$ cat src/rtl/muldiv_pkg.sv
// Shared types and constants for the iterative multiply/divide unit.
// No ports; imported (or scope-referenced) by _muldiv_addsub and _muldiv_unit.
package muldiv_pkg;

  localparam int XLEN   = 32;
  localparam int ITERS  = 32;
  localparam int REG_AW = 3;
  localparam int CNT_W  = 6;

  typedef enum logic [1:0] {
    MUL   = 2'b00,
    MULHU = 2'b01,
    DIVU  = 2'b10,
    REMU  = 2'b11
  } muldiv_op_t;

  typedef enum logic [1:0] {
    IDLE = 2'b00,
    RUN  = 2'b01,
    DONE = 2'b10
  } muldiv_state_t;

endpackage

$ cat src/rtl/_muldiv_addsub.sv
// Combinational (XLEN+1)-bit adder/subtractor shared by the multiply
// accumulate and the divide trial subtract.
// Ports:
//   x, y  in  W   operands
//   sub   in  1   0: x + y, 1: x - y
//   res   out W   sum / difference
//   cout  out 1   carry out (add) or borrow (sub, 1 means x < y)
module _muldiv_addsub
  import muldiv_pkg::*;
#(
  parameter int W = XLEN + 1
) (
  input  logic [W-1:0] x,
  input  logic [W-1:0] y,
  input  logic         sub,
  output logic [W-1:0] res,
  output logic         cout
);

  always_comb begin
    if (sub) begin
      {cout, res} = {1'b0, x} - {1'b0, y};
    end else begin
      {cout, res} = {1'b0, x} + {1'b0, y};
    end
  end

endmodule

$ cat src/rtl/_muldiv_unit.sv
// Iterative unsigned MUL/MULHU/DIVU/REMU unit with a one-cycle register-file
// write-back strobe. Fixed 34-cycle latency from accept to register-file write.
// Ports:
//   clk, rst           clock, synchronous active-high reset
//   start, op, a, b,rd request, opcode, operands, destination (sampled in IDLE)
//   busy               high in RUN and DONE
//   done, we3          one-cycle completion / write strobe
//   a3, wd3            latched destination, result (wd3 zero outside done)
module _muldiv_unit #(
  parameter int XLEN  = muldiv_pkg::XLEN,
  parameter int ITERS = muldiv_pkg::ITERS
) (
  input  logic                          clk,
  input  logic                          rst,
  input  logic                          start,
  input  logic [1:0]                    op,
  input  logic [XLEN-1:0]               a,
  input  logic [XLEN-1:0]               b,
  input  logic [muldiv_pkg::REG_AW-1:0] rd,
  output logic                          busy,
  output logic                          done,
  output logic                          we3,
  output logic [muldiv_pkg::REG_AW-1:0] a3,
  output logic [XLEN-1:0]               wd3
);

  localparam int CNT_W  = muldiv_pkg::CNT_W;
  localparam int REG_AW = muldiv_pkg::REG_AW;

  typedef muldiv_pkg::muldiv_state_t state_t;

  state_t              state_q, state_d;
  logic [CNT_W-1:0]    cnt_q, cnt_d;
  logic [1:0]          op_q, op_d;
  logic [REG_AW-1:0]   rd_q, rd_d;
  // hi: multiply high word / divide remainder
  // lo: multiply low word  / divide quotient
  // opnd: multiplicand a   / divisor b
  logic [XLEN-1:0]     hi_q, hi_d;
  logic [XLEN-1:0]     lo_q, lo_d;
  logic [XLEN-1:0]     opnd_q, opnd_d;
  logic [XLEN-1:0]     wd3_q, wd3_d;

  logic                is_div;
  logic                iter_last;
  logic [XLEN:0]       as_x, as_y, as_res;
  logic                as_cout;

  assign is_div    = op_q[1];
  // cnt_q counts completed iterations; the extra RUN cycle after the last
  // iteration registers the selected result into wd3.
  assign iter_last = (cnt_q == CNT_W'(ITERS));

  always_comb begin
    if (is_div) begin
      as_x = {hi_q, lo_q[XLEN-1]};
      as_y = {1'b0, opnd_q};
    end else begin
      as_x = {1'b0, hi_q};
      as_y = lo_q[0] ? {1'b0, opnd_q} : '0;
    end
  end

  _muldiv_addsub #(.W(XLEN + 1)) u_addsub (
    .x    (as_x),
    .y    (as_y),
    .sub  (is_div),
    .res  (as_res),
    .cout (as_cout)
  );

  always_ff @(posedge clk) begin
    if (rst) begin
      state_q <= muldiv_pkg::IDLE;
      cnt_q   <= '0;
      op_q    <= '0;
      rd_q    <= '0;
      hi_q    <= '0;
      lo_q    <= '0;
      opnd_q  <= '0;
      wd3_q   <= '0;
    end else begin
      state_q <= state_d;
      cnt_q   <= cnt_d;
      op_q    <= op_d;
      rd_q    <= rd_d;
      hi_q    <= hi_d;
      lo_q    <= lo_d;
      opnd_q  <= opnd_d;
      wd3_q   <= wd3_d;
    end
  end

  always_comb begin
    state_d = state_q;
    case (state_q)
      muldiv_pkg::IDLE: if (start) state_d = muldiv_pkg::RUN;
      muldiv_pkg::RUN:  if (iter_last) state_d = muldiv_pkg::DONE;
      muldiv_pkg::DONE: state_d = muldiv_pkg::IDLE;
      default:          state_d = muldiv_pkg::IDLE;
    endcase
  end

  always_comb begin
    busy = (state_q != muldiv_pkg::IDLE);
    done = (state_q == muldiv_pkg::DONE);
    we3  = done;
    a3   = rd_q;
    wd3  = wd3_q;
  end

  always_comb begin
    cnt_d  = cnt_q;
    op_d   = op_q;
    rd_d   = rd_q;
    hi_d   = hi_q;
    lo_d   = lo_q;
    opnd_d = opnd_q;
    wd3_d  = '0;
    case (state_q)
      muldiv_pkg::IDLE: begin
        if (start) begin
          op_d  = op;
          rd_d  = rd;
          cnt_d = '0;
          hi_d  = '0;
          if (op[1]) begin
            lo_d   = a;
            opnd_d = b;
          end else begin
            lo_d   = b;
            opnd_d = a;
          end
        end
      end
      muldiv_pkg::RUN: begin
        if (!iter_last) begin
          cnt_d = cnt_q + CNT_W'(1);
          if (is_div) begin
            // Borrow clear means the shifted remainder covers the divisor.
            hi_d = as_cout ? {hi_q[XLEN-2:0], lo_q[XLEN-1]} : as_res[XLEN-1:0];
            lo_d = {lo_q[XLEN-2:0], ~as_cout};
          end else begin
            // {carry, hi, lo} >> 1, carry being as_res[XLEN]
            hi_d = as_res[XLEN:1];
            lo_d = {as_res[0], lo_q[XLEN-1:1]};
          end
        end else begin
          case (op_q)
            muldiv_pkg::MUL:   wd3_d = lo_q;
            muldiv_pkg::MULHU: wd3_d = hi_q;
            muldiv_pkg::DIVU:  wd3_d = lo_q;
            default:           wd3_d = hi_q;
          endcase
        end
      end
      default: ;
    endcase
  end

endmodule

$ cat config.mk
export PLATFORM = asap7
export DESIGN_NAME = _muldiv_unit
export DESIGN_NICKNAME = d
export VERILOG_FILES = /design/src/rtl/muldiv_pkg.sv /design/src/rtl/_muldiv_addsub.sv /design/src/rtl/_muldiv_unit.sv
export SDC_FILE = /design/constraint.sdc
export NUM_CORES = 1
export LEC_CHECK = 0
export BUFFER_PORTS_ARGS = -buffer_cell BUFx2_ASAP7_75t_R
export CAP_MARGIN = 40
export CORE_MARGIN = 1
export CORE_UTILIZATION = 25
export CORNER = TC
export CTS_CLUSTER_DIAMETER = 50
export DETAILED_ROUTE_END_ITERATION = 12
export PLACE_DENSITY = 0.53
export SLEW_MARGIN = 20
export SYNTH_ARGS = -nofsm -noshare
export SYNTH_HDL_FRONTEND = slang
export SYNTH_SLANG_ARGS = --single-unit
$ cat constraint.sdc
# times in ps, capacitances in fF
create_clock -name clk -period 550 [get_ports clk]
set_input_delay 82.5 -clock clk [delete_from_list [all_inputs] [get_ports clk]]
set_output_delay 82.5 -clock clk [all_outputs]
set_load 3 [all_outputs]
==> results.json, run 1 <==
{
  "ys_seq_area_share_pct": 19.6,
  "outcome": "finished, final reports clean",
  "cts_resized": 0,
  "r2r_slack_ps": 16,
  "worst_hold_path_type": "input port to flop",
  "use_m4_pct": 1.55,
  "synth_comb_area_leader": "compound AO/OA/AOI/OAI gates",
  "diodes": 0,
  "grt_setup_unrepaired": "no",
  "dr.pass1.iters": 4,
  "postLayoutCoreUtil_pct": 27.5,
  "cp.arrival_ps": 604,
  "coreArea_um2": 827,
  "min_period_ps": 534,
  "worstMarginPinSlew_ps": 205,
  "maxCapViolCount": 0,
  "final_common_cell": "NAND2x1",
  "synth_area_um2": 210,
  "slew_headroom_pct": 35.9,
  "netSwitchingFraction_pct": 35.6,
  "die-area_um2": 959,
  "final_cell_mix": "192 x NAND2x1, 186 x OA211x2, 159 x AO21x1",
  "rr_startpoint": "lo_q[0]$_SDFFE_PP0P_",
  "post-route-period-util_pct": 97.1,
  "die_w_um": 31.0,
  "nFillCells": 3718,
  "r2r-end": "hi_q[5]$_SDFFE_PP0P_",
  "grt_pass1_wl_um": 9010,
  "yosys_warnings": 1,
  "clk_pin_slew_ps": 13,
  "vias": 17400,
  "grt_overflow_total": 0,
  "p_clk_share_pct": 30.6,
  "clock-sinks": 141,
  "nNetsFinal": 1911,
  "cp-start-kind": "flop",
  "power_density_nw_per_um2": 6370,
  "num_rows": 106,
  "power_switching_w": 0.000515,
  "grt_use_m3_pct": 15.5,
  "post_drt_wl_per_cell_um": 2.88,
  "drc": 0,
  "clk_latency_ps": 88,
  "p_leak_nw": 204,
  "critPathKind": "flop to flop",
  "peakVddDrop_uv": 3570,
  "slew_viol_final": 0,
  "finalSetupViolCount": 0,
  "initial_core_util_pct": 25.4,
  "cts-root-buf": "BUFx8",
  "synth_compound_area_share_pct": 37.0,
  "ys_types": 49,
  "path_max_fanout": 73,
  "port_buffers": 109,
  "hp-start": "op[0]",
  "seqPwrFrac_pct": 25.9,
  "detail-route-antenna-nets": 0,
  "comb_power_share_pct": 43.5,
  "worstPathRequired_ps": 620,
  "hold_viol_final": 0,
  "drt_iter0_markers": 381,
  "clock_path_buffers": 2,
  "yosys.area_share.simple_pct": 24.6,
  "synthAdderAreaFrac_pct": 2.07,
  "tns_ps": 0,
  "routed_wl_um": 6100,
  "hold_end": "op_q[0]$_SDFFE_PP0P_",
  "ios": 110,
  "synthCells": 1812,
  "syn_avg_cell_area_um2": 0.116,
  "r2r_cells": 12,
  "numCtsBuffers": 17,
  "h-tree-depth": 4,
  "syn_nets": 1886,
  "grt_max_degree": 74,
  "fmax_mhz": 1870,
  "layout-drive-gt1-share_pct": 42.5,
  "postCtsSetupBuffers": 0,
  "use_m2_pct": 18.0,
  "synth_xor_area_share_pct": 6.91,
  "intPower_w": 0.000932,
  "gp_congestion": 0.605,
  "finClkSkew_ps": 14.9,
  "hold_path_depth": 2,
  "dp_hpwl_um": 4600,
  "ys_ff_latch": 141,
  "area_growth_syn_to_layout_pct": 8.25,
  "grt.total_usage_pct": 7.50,
  "viasPerCell": 8.21,
  "grt.busiest_layer": "M2",
  "cts_tree": "built",
  "first_global_vias": 15300,
  "fp.dieH_um": 31.0,
  "critPathCaptureType": "flop",
  "ctsHoldBuffers": 0
}
## critical path, stage by stage (launching register included)
cell      delay [ps]
DFFHQNx3          75
BUFx24            37
OR3x1             44
AND3x1            20
AOI21x1           37
AND4x2            61
AND2x2            26
NAND3x1           11
AO21x2            34
BUFx3             36
AO21x1            27
OA211x2           35
OA211x2           32
## cell usage after synthesis (all sizes together)
| master | number | share of area [%] |
|---|---|---|
| AO22 | 5 | 0.31 |
| AO21 | 160 | 6.7 |
| AOI211 | 40 | 3.3 |
| OR4 | 15 | 0.73 |
| INV | 146 | 3.1 |
| AND2 | 115 | 4.9 |
| NAND3 | 1 | 0.076 |
| AOI221 | 2 | 0.19 |
| MAJ | 30 | 1.9 |
| AO211 | 9 | 1.0 |
| OA221 | 2 | 0.22 |
| NAND2 | 197 | 8.4 |
| OA31 | 4 | 0.42 |
| AO222 | 1 | 0.083 |
| AOI22 | 3 | 0.21 |
| OA22 | 6 | 0.42 |
| FA | 2 | 0.19 |
| AO31 | 5 | 0.56 |
| BUF | 170 | 6.8 |
| XNOR2 | 54 | 4.2 |
| AND4 | 19 | 0.94 |
| OR2 | 49 | 2.0 |
| OAI22 | 3 | 0.21 |
| OA211 | 186 | 10 |
| XOR2 | 36 | 2.8 |
| OA21 | 71 | 3.5 |
| OR5 | 3 | 0.17 |
| NOR2 | 40 | 1.7 |
| AO221 | 24 | 1.7 |
| AOI21 | 65 | 3.6 |
| OR3 | 64 | 2.7 |
| OAI21 | 50 | 2.8 |
| AND3 | 59 | 2.5 |
| AO32 | 27 | 1.5 |
| AND5 | 2 | 0.11 |
| DFFHQN | 141 | 20 |
| NOR3 | 6 | 0.46 |
## layout make-up
| class | instances | area, um^2 | share of cell area (%) |
|---|---|---|---|
| flip-flops and latches | 141 | 41.2 | 18.1 |
| well taps | 266 | 7.76 | 3.42 |
| multi-input cells | 1355 | 148 | 65.2 |
| inverters | 146 | 6.43 | 2.83 |
| clock buffers | 25 | 7.23 | 3.18 |
| clock inverters | 7 | 0.889 | 0.392 |
| repair buffers | 176 | 15.6 | 6.88 |
## flip-flops by register name (all words and copies together), names as in the netlist
| signal | cells |
|---|---|
| cnt_q | 6 |
| wd3 | 32 |
| state_q | 2 |
| a3 | 3 |
| lo_q | 32 |
| opnd_q | 32 |
| hi_q | 32 |
| op_q | 2 |
## worst max path at each step
| stage | from | to | slack, ps | cells after the start |
|---|---|---|---|---|
| floorplan | lo_q[0]$_SDFFE_PP0P_ | hi_q[29]$_SDFFE_PP0P_ | 45 | 16 |
| global placement | lo_q[0]$_SDFFE_PP0P_ | hi_q[28]$_SDFFE_PP0P_ | 43 | 12 |
| finish | lo_q[0]$_SDFFE_PP0P_ | hi_q[5]$_SDFFE_PP0P_ | 16 | 12 |
| CTS | lo_q[0]$_SDFFE_PP0P_ | hi_q[5]$_SDFFE_PP0P_ | 34 | 12 |
| global route | lo_q[0]$_SDFFE_PP0P_ | hi_q[5]$_SDFFE_PP0P_ | 8 | 12 |
| detailed placement | lo_q[0]$_SDFFE_PP0P_ | hi_q[0]$_SDFFE_PP0P_ | 39 | 13 |
## power by group through the flow
stage	Sequential, W	Combinational [W]	Clock [W]
finish	0.000375	0.000629	0.000443
floorplan	0.000362	0.000559	0
CTS	0.000375	0.000626	0.000448
global route	0.000377	0.000654	0.000458
detailed placement	0.000383	0.000623	0
global placement	0.000382	0.000622	0
## routing by layer
layer,up-vias,wire length [um]
M7,-,0
M6,0,0
M5,0,95
M4,104,471
M3,1052,3030
M2,9759,2490
M1,6451,-
## kinds of logic (layout without fill, tap and decap cells)
kind of cell,Yosys count,count (layout)
and+or+nand+nor,570,570
DFF,141,141
AOI/OAI and AO/OA,663,663
adders and majority gates,32,32
xor gates and xnor gates,90,90
buffers and inverters,316,354
## stage by stage
step	hold WS [ps]	worst slack (ps)	instance area [um^2]	total power (W)	instances
final	30.3	16.0	227	0.00145	2116
after global routing	25.1	7.91	227	0.00149	2116
after CTS	31.4	34.4	227	0.00145	2116
after detailed placement	67.8	38.6	219	0.00101	2084
after global placement	67.4	43.1	218	0.00100	2082
after floorplan	59.6	45.0	210	0.000920	1812
(Power assumes the default switching activity.)
==> run 2, diff against run 1 <==
--- a/config.mk
+++ b/config.mk
@@ -7,7 +7,7 @@
 export LEC_CHECK = 0
 export BUFFER_PORTS_ARGS = -buffer_cell BUFx2_ASAP7_75t_R
 export CAP_MARGIN = 40
-export CORE_MARGIN = 1
+export CORE_MARGIN = 1.2
 export CORE_UTILIZATION = 25
 export CORNER = TC
 export CTS_CLUSTER_DIAMETER = 50
==> run 2 against run 1 <==
- first-iteration DRC count up 12%
- global-route usage down 0.32 points
- maximum frequency down 1.2%
- final area about the same
- critical path depth unchanged
- largest cell class unchanged
- die area up 2.6%
- utilization about the same
- sequential cell count unchanged
- critical path type unchanged
- critical endpoint is now hi_q[4]$_SDFFE_PP0P_
- final cell count up 0.19%
==> results.json, run 2 (synthesis gave the netlist of run 1 again) <==
{
  "final_common_cell": "NAND2x1",
  "clock-sinks": 141,
  "grt_setup_unrepaired": "no",
  "path_max_fanout": 40,
  "area_growth_syn_to_layout_pct": 8.27,
  "r2r-end": "hi_q[4]$_SDFFE_PP0P_",
  "drc": 0,
  "cts_tree": "built",
  "outcome": "finished, final reports clean",
  "grt_use_m3_pct": 14.7,
  "die_w_um": 31.4,
  "critPathCaptureType": "flop",
  "use_m2_pct": 17.1,
  "detail-route-antenna-nets": 0,
  "fmax_mhz": 1850,
  "coreArea_um2": 827,
  "hold_path_depth": 2,
  "power_w": 0.00146,
  "rr_startpoint": "lo_q[0]$_SDFFE_PP0P_",
  "grt_overflow_total": 0,
  "r2r_cells": 12,
  "ctsHoldBuffers": 0,
  "num_rows": 106,
  "ios": 110,
  "cp.arrival_ps": 601,
  "tns_ps": 0,
  "min_period_ps": 541,
  "post_drt_wl_per_cell_um": 2.87,
  "cts_resized": 0,
  "clk_latency_ps": 90,
  "power_density_nw_per_um2": 6450,
  "finClkSkew_ps": 17.6,
  "grt.busiest_layer": "M2",
  "numCtsBuffers": 17,
  "slew_headroom_pct": 31.0,
  "maxCapViolCount": 0,
  "p_leak_nw": 204,
  "dr.pass1.iters": 4,
  "drt_iter0_markers": 425,
  "setup_ws_ps": 9.35,
  "r2r_slack_ps": 9,
  "worstMarginPinSlew_ps": 221,
  "routed_wl_um": 6090,
  "final_cell_mix": "192 x NAND2x1, 186 x OA211x2, 159 x AO21x1",
  "critPathKind": "flop to flop",
  "hold_viol_final": 0,
  "port_buffers": 109,
  "die-area_um2": 984,
  "clk_pin_slew_ps": 13,
  "h-tree-depth": 4,
  "postCtsSetupBuffers": 0,
  "layout-drive-gt1-share_pct": 42.7,
  "use_m4_pct": 1.57,
  "place_ws_ps": 31.3,
  "post-route-period-util_pct": 98.3,
  "diodes": 0,
  "cp-start-kind": "flop",
  "gp_congestion": 0.593,
  "grt_pass1_wl_um": 8950,
  "peakVddDrop_uv": 3150,
  "hp-start": "op[0]",
  "fp.dieH_um": 31.4,
  "first_global_vias": 15400,
  "nNetsFinal": 1915,
  "hold_end": "op_q[0]$_SDFFE_PP0P_",
  "vias": 17600,
  "initial_core_util_pct": 25.4,
  "finalSetupViolCount": 0,
  "cts-root-buf": "BUFx8",
  "worst_hold_path_type": "input port to flop",
  "viasPerCell": 8.28,
  "grt_max_degree": 47,
  "grt.total_usage_pct": 7.19,
  "worstPathRequired_ps": 610,
  "dp_hpwl_um": 4660,
  "clock_path_buffers": 2,
  "slew_viol_final": 0
}
-- run 2: cell count changes in the layout (fill, tap and decap cells not counted), sizes merged --
| cell | delta |
|---|---|
| BUF | +8 |
| INV | -3 |
| CKINVDC | -1 |
-- run 2: worst max-delay path: stages, from the launching register on --
cell and delay [ps]:
DFFHQNx3 97, BUFx6f 43, OR3x1 40, AND3x1 18, AO21x1 36, NOR2x1 23, OA211x2 39, OAI21x1 13
OA211x2 48, AO21x1 58, OR2x2 37, AO21x1 22, AOI21x1 11
-- run 2: through the flow --
stage	std cells	cell area, um^2	hold WS [ps]	utilization, %
2_1_floorplan	1812	210	59.6	-
3_3_place_gp	2086	218	65.1	26.4
3_5_place_dp	2088	219	65.1	26.5
4_1_cts	2120	227	33.5	27.5
5_1_grt	2120	227	23.4	27.5
6_report	2120	227	27.7	27.5
-- run 2: final cells by class --
cell class | instances | area [um^2]
Timing Repair Buffer | 180 | 15.6
Inverter | 146 | 6.43
Clock inverter | 3 | 0.292
Fill cell | 3724 | 600
Tap cell | 266 | 7.76
Multi-Input combinational cell | 1355 | 148
Sequential cell | 141 | 41.2
Clock buffer | 29 | 7.93
-- run 2: how the worst max path moves through the flow --
stage	end	from	slack, ps	depth (start not counted)
finish	hi_q[4]$_SDFFE_PP0P_	lo_q[0]$_SDFFE_PP0P_	9	12
global route	hi_q[4]$_SDFFE_PP0P_	lo_q[0]$_SDFFE_PP0P_	1	12
CTS	hi_q[4]$_SDFFE_PP0P_	lo_q[0]$_SDFFE_PP0P_	23	12
global placement	hi_q[28]$_SDFFE_PP0P_	lo_q[0]$_SDFFE_PP0P_	34	12
floorplan	hi_q[29]$_SDFFE_PP0P_	lo_q[0]$_SDFFE_PP0P_	45	16
detailed placement	hi_q[4]$_SDFFE_PP0P_	op_q[1]$_SDFFE_PP0P_	31	13
-- run 2: per-layer routing --
layer / up-vias / wire length, um
M7: - / 0
M6: 0 / 0
M5: 2 / 117
M4: 135 / 518
M3: 1103 / 2980
M2: 9858 / 2480
M1: 6460 / -
-- run 2: report_power, final --
part	internal [W]	switching (W)
Clock	0.000307	0.000151
Combinational	0.000312	0.000316
Sequential	0.000335	0.0000435
Total	0.000954	0.000511
==> run 3, diff against run 2 <==
--- a/config.mk
+++ b/config.mk
@@ -5,6 +5,7 @@
 export SDC_FILE = /design/constraint.sdc
 export NUM_CORES = 1
 export LEC_CHECK = 0
+export ABC_AREA = 1
 export BUFFER_PORTS_ARGS = -buffer_cell BUFx2_ASAP7_75t_R
 export CAP_MARGIN = 40
 export CORE_MARGIN = 1.2
==> run 3 against run 2 <==
- clock skew is 6.1 ps lower
- worst hold slack worse by 6.8 ps
- non-clock buffer count decreased by 10
- worst setup slack worse by 1.6 ps
- routed wire length rose by 3.1%
- total power grew 10%
- critical path depth increased by 3
- combinational power up 21%
- clock-buffer cell count decreased by 2
- global-route usage down 0.082 points
- register-to-register slack lost 2 ps
- synthesized area up 7.0%
==> results.json, run 3 <==
{
  "die_w_um": 32.4,
  "multi_input_area_um2": 161,
  "hold_viol_final": 0,
  "port_buffers": 109,
  "place_ws_ps": 13.2,
  "clk_pin_slew_ps": 15,
  "ios": 110,
  "dp_hpwl_um": 5110,
  "path_delay_family": "simple AND/OR/NAND/NOR gates",
  "h-tree-depth": 4,
  "slowest_delay_ps": 85,
  "hp-start": "rd[2]",
  "post-route-period-util_pct": 98.6,
  "syn_nets": 2156,
  "synth_area_um2": 224,
  "ys_ff_latch": 141,
  "slew_headroom_pct": 46.1,
  "nNetsFinal": 2246,
  "grt_pass1_wl_um": 9260,
  "rr_startpoint": "op_q[1]$_SDFFE_PP0P_",
  "synthTopCellsByArea": "DFFHQNx1 18%, AOI21x1 12%, NAND2x1 11%",
  "r2r_cells": 15,
  "critPathCaptureType": "flop",
  "cp.arrival_ps": 613,
  "cpMaxStageDelayCell": "DFFHQNx3",
  "min_period_ps": 542,
  "fmax_mhz": 1840,
  "final_common_cell": "INVx1",
  "synth_flop_cell": "DFFHQNx1",
  "initial_core_util_pct": 25.3,
  "placed_cell_area_um2": 237,
  "final_cell_mix": "293 x INVx1, 282 x NAND2x1, 262 x NOR2x1",
  "area_growth_syn_to_layout_pct": 10.6,
  "dr.pass1.iters": 4,
  "diodes": 0,
  "hold_end": "a3[2]$_SDFFE_PP0P_",
  "setup_ws_ps": 7.80,
  "outcome": "finished, final reports clean",
  "finalSetupViolCount": 0,
  "grt_setup_unrepaired": "no",
  "synth_common_cells": "296 x INVx1, 283 x NAND2x1, 270 x NOR2x1, 237 x AOI21x1, 197 x OAI21x1",
  "routed_wl_um": 6280,
  "post_drt_wl_per_cell_um": 2.55,
  "path_max_fanout": 50,
  "synthCells": 2082,
  "seq_area_um2": 41.2,
  "peakVddDrop_uv": 3330,
  "cts-root-buf": "BUFx8",
  "maxCapViolCount": 0,
  "layout-drive-gt1-share_pct": 25.5,
  "nFillCells": 3975,
  "syn_avg_cell_area_um2": 0.108,
  "synth.most_common_cell": "INVx1",
  "num_rows": 110,
  "clock-sinks": 141,
  "tns_ps": 0,
  "crit_chain": "BUFx24, AOI21x1, INVx1, XOR2x2, NOR2x1, NAND2x1, NOR2x1, AND2x2, INVx1, OAI21x1, NAND2x2, BUFx6f, NOR2x1, OAI21x1, AOI21x1",
  "die-area_um2": 1050,
  "grt_max_degree": 51,
  "grt_overflow_total": 0,
  "grt.total_usage_pct": 7.11,
  "detail-route-antenna-nets": 0,
  "cp-start-kind": "flop",
  "p_leak_nw": 227,
  "path_buf_inv": 4,
  "finClkSkew_ps": 11.6,
  "ys_seq_area_share_pct": 18.3,
  "async_flop_share_pct": 0,
  "cpMostUsedCell": "NOR2x1",
  "coreArea_um2": 889,
  "clock_path_buffers": 2,
  "critPathLaunch": "op_q[1]$_SDFFE_PP0P_",
  "yosysTopAreaCell": "DFFHQNx1",
  "drc": 0,
  "power_density_nw_per_um2": 6490,
  "fp.dieH_um": 32.4,
  "final_cell_area_um2": 248,
  "yosys_warnings": 1,
  "viasPerCell": 7.26,
  "slew_viol_final": 0,
  "r2r_slack_ps": 8,
  "drt_iter0_markers": 245,
  "worstPathRequired_ps": 620,
  "cts_tree": "built",
  "postLayoutCoreUtil_pct": 27.9,
  "critPathKind": "flop to flop",
  "first_global_vias": 16300,
  "numCtsBuffers": 17,
  "clk_latency_ps": 85,
  "hold_path_depth": 2,
  "ys_types": 35,
  "worstMarginPinSlew_ps": 173,
  "gp_congestion": 0.624,
  "vias": 17900,
  "r2r-end": "hi_q[7]$_SDFFE_PP0P_",
  "worst_hold_path_type": "input port to flop",
  "synth_top_area_share_pct": 18.3
}
## run 3: cell types whose count changed in the layout (fill, tap and decap cells not counted), moves of 90 or more
cell     before  now
OAI21x1      50  197
INVx1       144  293
AOI21x1      65  237
NOR2x1       39  262
NAND2x1     192  282
OA211x2     186   50
## run 3: worst register-to-register path: stages (launching register included)
cell and delay [ps]:
DFFHQNx3 85, BUFx24 42, AOI21x1 73, INVx1 23
XOR2x2 49, NOR2x1 28, NAND2x1 33, NOR2x1 26
AND2x2 30, INVx1 12, OAI21x1 18, NAND2x2 20
BUFx6f 30, NOR2x1 31, OAI21x1 19, AOI21x1 13
## run 3: how the worst max path moves through the flow
stage,endpoint,slack (ps),depth (start not counted)
after CTS,hi_q[2]$_SDFFE_PP0P_,13,15
after global routing,hi_q[10]$_SDFFE_PP0P_,1,15
after floorplan,hi_q[27]$_SDFFE_PP0P_,80,17
after global placement,hi_q[2]$_SDFFE_PP0P_,22,15
final,hi_q[7]$_SDFFE_PP0P_,8,15
after detailed placement,hi_q[31]$_SDFFE_PP0P_,13,16
## run 3: what timing repair did
item	in CTS	in global routing
hold buffers	0	0
resized for setup	0	13
setup buffers	0	14
setup endpoints to repair	0	18
## run 3: cell type report
type / instances / area share (%)
clock buffers: 27 / 3.44
clock inverters: 4 / 0.264
inverters: 297 / 5.27
multi-input cells: 1545 / 65.0
flip-flops and latches: 141 / 16.6
well taps: 276 / 3.24
repair buffers: 170 / 6.22
## run 3: logic make-up (layout without fill, tap and decap cells)
family	Yosys count	in the layout	synth area share [%]
AO/OA/AOI/OAI	718	718	35.7
XOR/XNOR	80	80	5.72
buffers and inverters	396	498	10.0
adder cells (fa/ha/maj)	5	5	0.364
AND/OR/NAND/NOR	742	742	29.8
flip-flops	141	141	18.3
## run 3: metrics by stage
| stage | total power (W) | instances | hold WS, ps |
|---|---|---|---|
| detailed placement | 0.00112 | 2413 | 69.5 |
| finish | 0.00161 | 2460 | 20.8 |
| global route | 0.00166 | 2460 | 15.0 |
| global placement | 0.00111 | 2407 | 69.2 |
| CTS | 0.00161 | 2444 | 16.6 |
| floorplan | 0.00101 | 2082 | 66.6 |
## run 3: where the power goes
part | switching [W] | internal (W)
Clock | 0.000154 | 0.000339
Sequential | 0.0000239 | 0.000335
Combinational | 0.000479 | 0.000280
Total | 0.000657 | 0.000955
## run 3: routing by layer
| metal | up-vias | wire (um) | global-route usage [%] |
|---|---|---|---|
| M1 | 6928 | - | - |
| M6 | 0 | 0 | 0 |
| M4 | 118 | 446 | 1.42 |
| M2 | 9914 | 2550 | 16.7 |
| M3 | 909 | 3120 | 14.7 |
| M5 | 0 | 166 | 1.49 |
| M7 | - | 0 | 0 |
